### config.mk
export PLATFORM = ihp-sg13g2
export DESIGN_NAME = branch_predictor
export DESIGN_NICKNAME = d
export VERILOG_FILES = /design/src/rtl/branch_predictor.sv
export SDC_FILE = /design/constraint.sdc
export NUM_CORES = 2
export LEC_CHECK = 0
export BUFFER_PORTS_ARGS = -buffer_cell sg13g2_buf_2
export CAP_MARGIN = 20
export CORE_MARGIN = 25
export CORE_UTILIZATION = 50
export CTS_CLUSTER_SIZE = 4
export DETAILED_ROUTE_END_ITERATION = 6
export PLACE_DENSITY = 0.69
export SYNTH_ARGS = -nofsm -noshare
export SYNTH_HDL_FRONTEND = slang
export SYNTH_SLANG_ARGS = --single-unit
### constraint.sdc
create_clock -name clk -period 2.6 [get_ports clk]
set_clock_uncertainty 0.1 [all_clocks]
set_input_delay 0.26 -clock clk [delete_from_list [all_inputs] [get_ports clk]]
set_output_delay 0.26 -clock clk [all_outputs]
set_load 0.03 [all_outputs]
### src/rtl/branch_predictor.sv
// Direct-mapped BTB with 2-bit saturating counters, combinational next-PC lookup,
// same-cycle mispredict redirect from the EX stage and a saturating mispredict counter.
module branch_predictor #(
    parameter int ENTRIES = 16,
    parameter int IDX_W   = 4
) (
    input  logic        clk,
    input  logic        rst,
    input  logic [29:0] fetch_pc,
    output logic [29:0] predict_pc,
    output logic        predict_taken,
    input  logic        upd_valid,
    input  logic [29:0] upd_pc,
    input  logic        upd_taken,
    input  logic [29:0] upd_target,
    input  logic        upd_pred_taken,
    input  logic [29:0] upd_pred_pc,
    output logic        pc_sel,
    output logic [29:0] adin,
    output logic [15:0] mispredict_cnt
);
    localparam int TAG_W = 30 - IDX_W;

    logic             valid_r  [ENTRIES];
    logic [TAG_W-1:0] tag_r    [ENTRIES];
    logic [29:0]      target_r [ENTRIES];
    logic [1:0]       ctr_r    [ENTRIES];
    logic [15:0]      cnt_r;

    logic [IDX_W-1:0] lk_idx_s;
    logic             lk_hit_s;
    logic             lk_taken_s;
    logic [IDX_W-1:0] up_idx_s;
    logic             up_hit_s;
    logic [29:0]      actual_next_s;
    logic             mispredict_s;

    // Fetch-side lookup: reads pre-edge table contents only.
    always_comb begin
        lk_idx_s   = fetch_pc[IDX_W-1:0];
        lk_hit_s   = valid_r[lk_idx_s] && (tag_r[lk_idx_s] == fetch_pc[29:IDX_W]);
        lk_taken_s = lk_hit_s && ctr_r[lk_idx_s][1];
        if (lk_taken_s) begin
            predict_pc = target_r[lk_idx_s];
        end else begin
            predict_pc = fetch_pc + 30'd1;
        end
    end

    assign predict_taken = lk_taken_s;

    // Resolve side: compare the carried prediction against the real outcome.
    always_comb begin
        up_idx_s = upd_pc[IDX_W-1:0];
        up_hit_s = valid_r[up_idx_s] && (tag_r[up_idx_s] == upd_pc[29:IDX_W]);
        if (upd_taken) begin
            actual_next_s = upd_target;
        end else begin
            actual_next_s = upd_pc + 30'd1;
        end
        mispredict_s = upd_valid && ((upd_taken != upd_pred_taken) ||
                                     (actual_next_s != upd_pred_pc));
        if (mispredict_s) begin
            adin = actual_next_s;
        end else begin
            adin = 30'd0;
        end
    end

    assign pc_sel = mispredict_s;

    // Table update; a not-taken miss leaves the table untouched.
    always_ff @(posedge clk or negedge rst) begin
        if (!rst) begin
            for (int i = 0; i < ENTRIES; i++) begin
                valid_r[i]  <= 1'b0;
                tag_r[i]    <= {TAG_W{1'b0}};
                target_r[i] <= 30'd0;
                ctr_r[i]    <= 2'd1;
            end
        end else if (upd_valid) begin
            if (up_hit_s) begin
                if (upd_taken) begin
                    target_r[up_idx_s] <= upd_target;
                    if (ctr_r[up_idx_s] != 2'd3) begin
                        ctr_r[up_idx_s] <= ctr_r[up_idx_s] + 2'd1;
                    end
                end else if (ctr_r[up_idx_s] != 2'd0) begin
                    ctr_r[up_idx_s] <= ctr_r[up_idx_s] - 2'd1;
                end
            end else if (upd_taken) begin
                valid_r[up_idx_s]  <= 1'b1;
                tag_r[up_idx_s]    <= upd_pc[29:IDX_W];
                target_r[up_idx_s] <= upd_target;
                ctr_r[up_idx_s]    <= 2'd2;
            end
        end
    end

    // Saturating mispredict counter.
    always_ff @(posedge clk or negedge rst) begin
        if (!rst) begin
            cnt_r <= 16'd0;
        end else if (mispredict_s && (cnt_r != 16'hFFFF)) begin
            cnt_r <= cnt_r + 16'd1;
        end
    end

    assign mispredict_cnt = cnt_r;

endmodule
==> impl_metrics.env <==
export IMPL_outcome="complete, but fails checks"
export IMPL_failed_checks="fanout limit, setup timing"
export IMPL_cts_sinks=960
export IMPL_worst_ep_required_time_ps=2240
export IMPL_post_route_cells_drive_above_1_share=0.2121
export IMPL_vias_per_cell=7.489
export IMPL_insertedDiodeCount=0
export IMPL_detail_route_drc_violations=0
export IMPL_full_die_area_um2=235600
export IMPL_floorplan_initialDensity=0.5059
export IMPL_worstHoldEndpoint="tag_r[353]$_DFFE_PN0P_"
export IMPL_die_x_um=485.4
export IMPL_dieHeight_um=485.4
export IMPL_worstPathCellList="buf_16 > buf_16 > buf_16 > buf_4 > buf_1 > mux4_1 > mux4_1 > xnor2_1 > nand4_1 > or4_1 > or4_1 > buf_8 > buf_16 > nor2_1 > a21oi_2 > buf_2"
export IMPL_setup_viol=64
export IMPL_ant_nets=0
export IMPL_core_area_um2=187400
export IMPL_area_growth_synth_to_final_pct=27.50
export IMPL_worstPathMaxFanout=7
export IMPL_period_minus_slack_ps=2954
export IMPL_route_vias_total=37750
export IMPL_detailedRoute_firstIterationViolations=2760
export IMPL_min_path_cells=3
export IMPL_post_synth_inst_count=3825
export IMPL_slowest_stage_cell_on_the_critical_path="or4_1"
export IMPL_finalMaxSlewViolations=0
export IMPL_min_setup_slack_post_route_ps=-354.1
export IMPL_post_synth_instance_area_um2=94800
export IMPL_synth_area_per_cell_um2=24.78
export IMPL_postPlaceCellArea_um2=102800
export IMPL_nets=5152
export IMPL_layout_commonest_cell="mux2_1"
export IMPL_synth_flop_cell="dfrbpq_1"
export IMPL_postLayoutCellArea_um2=120900
export IMPL_report_final_hold_viol_count=0
export IMPL_max_cap_violations=0
export IMPL_grt_start_max_net_pins=17
export IMPL_critPathMaxStageDelay_ps=300
export IMPL_detailedPlacementHpwl_mm=186.6
export IMPL_ff_to_ff_path_depth=14
export IMPL_worst_hold_slack_ps=95.31
export IMPL_grt_use_metal4=0.007130
export IMPL_global_route_peak_usage_layer="Metal2"
export IMPL_clock_latency_on_the_worst_skew_pair_ps=430
export IMPL_crit_path_start_kind="input pin"
export IMPL_clock_tree_root_cell="buf_16"
export IMPL_critical_path_most_common_cell="buf_16"
export IMPL_rsz0062_at_grt="true"
export IMPL_drt_total_wl_mm=248.3
export IMPL_track_usage=0.1327
export IMPL_routed_length_per_instance_um=49.26
export IMPL_worst_setup_path_type="in2out"
export IMPL_path_clk_slew_ps=20
export IMPL_port_buffer_count=202
export IMPL_taps=0
export IMPL_number_of_global_route_vias_before_repair=39120
export IMPL_antenna_found_initial=1
export IMPL_metal3_usage=0.2184
export IMPL_rr_endpoint="tag_r[237]$_DFFE_PN0P_"
export IMPL_power_static_leakage_uw=5.445
export IMPL_clock_path_buffers=4
export IMPL_globalRouteOverflowTotal=0
export IMPL_drv_fanout=1
export IMPL_r2r_setup_slack_ps=70
export IMPL_grt_pass1_wl_mm=349.1
export IMPL_synth_nets=3950
export IMPL_cts_tree="done"
export IMPL_detailedPlace_worstSlack_ps=-616.9
export IMPL_synth_sequential_area_ratio=0.4961
export IMPL_layout_worst_path_cycle_share=1.136
export IMPL_drt_pass1_iter_count=5
export IMPL_layout_common_cells="mux2_1, dfrbpq_1, buf_1"
export IMPL_fill_cells=7855
export IMPL_rows=114
export IMPL_hold_start="upd_pc[19]"
export IMPL_worstHoldPathType="in2reg"
export IMPL_crit_path_end_kind="output port"
export IMPL_grtUsagemetal2=0.3133
export IMPL_gp_routability_congestion=0.5499
export IMPL_maxClockFrequency_mhz=338.5
export IMPL_vdd_ir_drop_max_v=0.007686
export IMPL_number_of_warnings_printed_during_yosys_synthesis=1
export IMPL_htreeDepth=6
export IMPL_worst_reg2reg_path_startpoint="tag_r[384]$_DFFE_PN0P_"
export IMPL_crit_arrival_ps=2590
export IMPL_ys_seq_elements=960
export IMPL_transition_at_the_pin_with_the_smallest_max_transition_slack_ps=498.9
export IMPL_top_level_i_o_count=203
export IMPL_yosys_cell_types_count=38
export IMPL_power_density_nw_per_um2=470.9
export IMPL_tritoncts_num_buffers=321
export IMPL_slew_limit_headroom=0.8010
-- sequential cells by signal, indices dropped and copies added, names as in the netlist --
| register | flops |
|---|---|
| target_r | 480 |
| mispredict_cnt | 16 |
| ctr_r | 32 |
| valid_r | 16 |
| tag_r | 416 |
-- power by group --
part	switching (uW)	internal [uW]	total, uW
sequential	1330	23800	25100
combinational	2680	3630	6320
clock	6670	18800	25500
total	10700	46200	56900
-- cell families (layout without fill, tap and decap cells) --
logic type | count (synthesis) | after routing | synth area share
multiplexers | 1403 | 1403 | 0.3458
flip-flops | 960 | 960 | 0.4961
AND/OR/NAND/NOR | 615 | 615 | 0.05880
buffers and inverters | 519 | 1735 | 0.05801
AO/OA/AOI/OAI | 182 | 182 | 0.01895
XOR/XNOR | 146 | 146 | 0.02235
-- synthesized netlist by cell type, drive strengths merged, types with 20 or more instances --
cell / instances / area (um2)
nor3: 58 / 569.7
nand4: 42 / 457.2
mux4: 367 / 13980
nor2: 167 / 1223
mux2: 1036 / 18800
dfrbpq: 960 / 47030
o21ai: 44 / 399.2
nand2: 92 / 667.7
nor4: 27 / 370.1
inv: 51 / 284.9
a21oi: 85 / 771.1
or2: 20 / 181.4
xor2: 33 / 479.0
xnor2: 113 / 1640
a22oi: 34 / 368.9
and2: 21 / 190.5
nor2b: 26 / 239.5
buf: 468 / 5215
nand3: 66 / 598.8
nand2b: 50 / 453.6
-- stage by stage --
step | instances | setup TNS [ps] | total power (uW) | utilization
CTS | 5015 | -13150 | 56670 | 0.6407
floorplan | 3825 | 0 | 28850 | -
global route | 5041 | -19680 | 58130 | 0.6450
detailed placement | 4636 | -285830 | 31130 | 0.5485
finish | 5041 | -12330 | 56920 | 0.6450
global placement | 4636 | -268720 | 31010 | 0.5485
-- timing repair --
item | in CTS | in global routing
gates resized for setup | 197 | 103
hold buffers | 28 | 0
hold endpoints to repair | 66 | 0
setup endpoints to repair | 318 | 456
setup buffers | 27 | 30
pin swaps | 62 | 37
-- per-layer routing --
| metal | vias up | routed length [um] |
|---|---|---|
| Metal1 | 17700 | - |
| Metal2 | 18690 | 122700 |
| Metal3 | 1320 | 112600 |
| Metal4 | 41 | 12110 |
| Metal5 | - | 862 |
-- critical path, delay by kind of cell --
family / cells / cell delay [ps]
mux: 2 / 480
buf+inv: 8 / 840
simple gates: 4 / 790
xor+xnor: 1 / 160
compound gates: 1 / 50
-- worst max-delay path by stage --
stage	cells past startpoint	startpoint	to
final	16	fetch_pc[0]	predict_pc[18]
after global routing	18	fetch_pc[0]	predict_pc[0]
after CTS	14	tag_r[347]$_DFFE_PN0P_	predict_pc[25]
after detailed placement	16	fetch_pc[1]	predict_pc[22]
after global placement	16	fetch_pc[1]	predict_pc[22]
after floorplan	13	fetch_pc[0]	predict_pc[10]
-- layout make-up --
type	count	area, um2	area share
timing repair buffer	1347	15610	0.1292
clock buffer	337	15290	0.1265
sequential	960	47060	0.3893
inverter	51	312.1	0.002582
multi-input combinational	2346	42610	0.3525
Note: power is estimated with default switching activity, not from simulation.
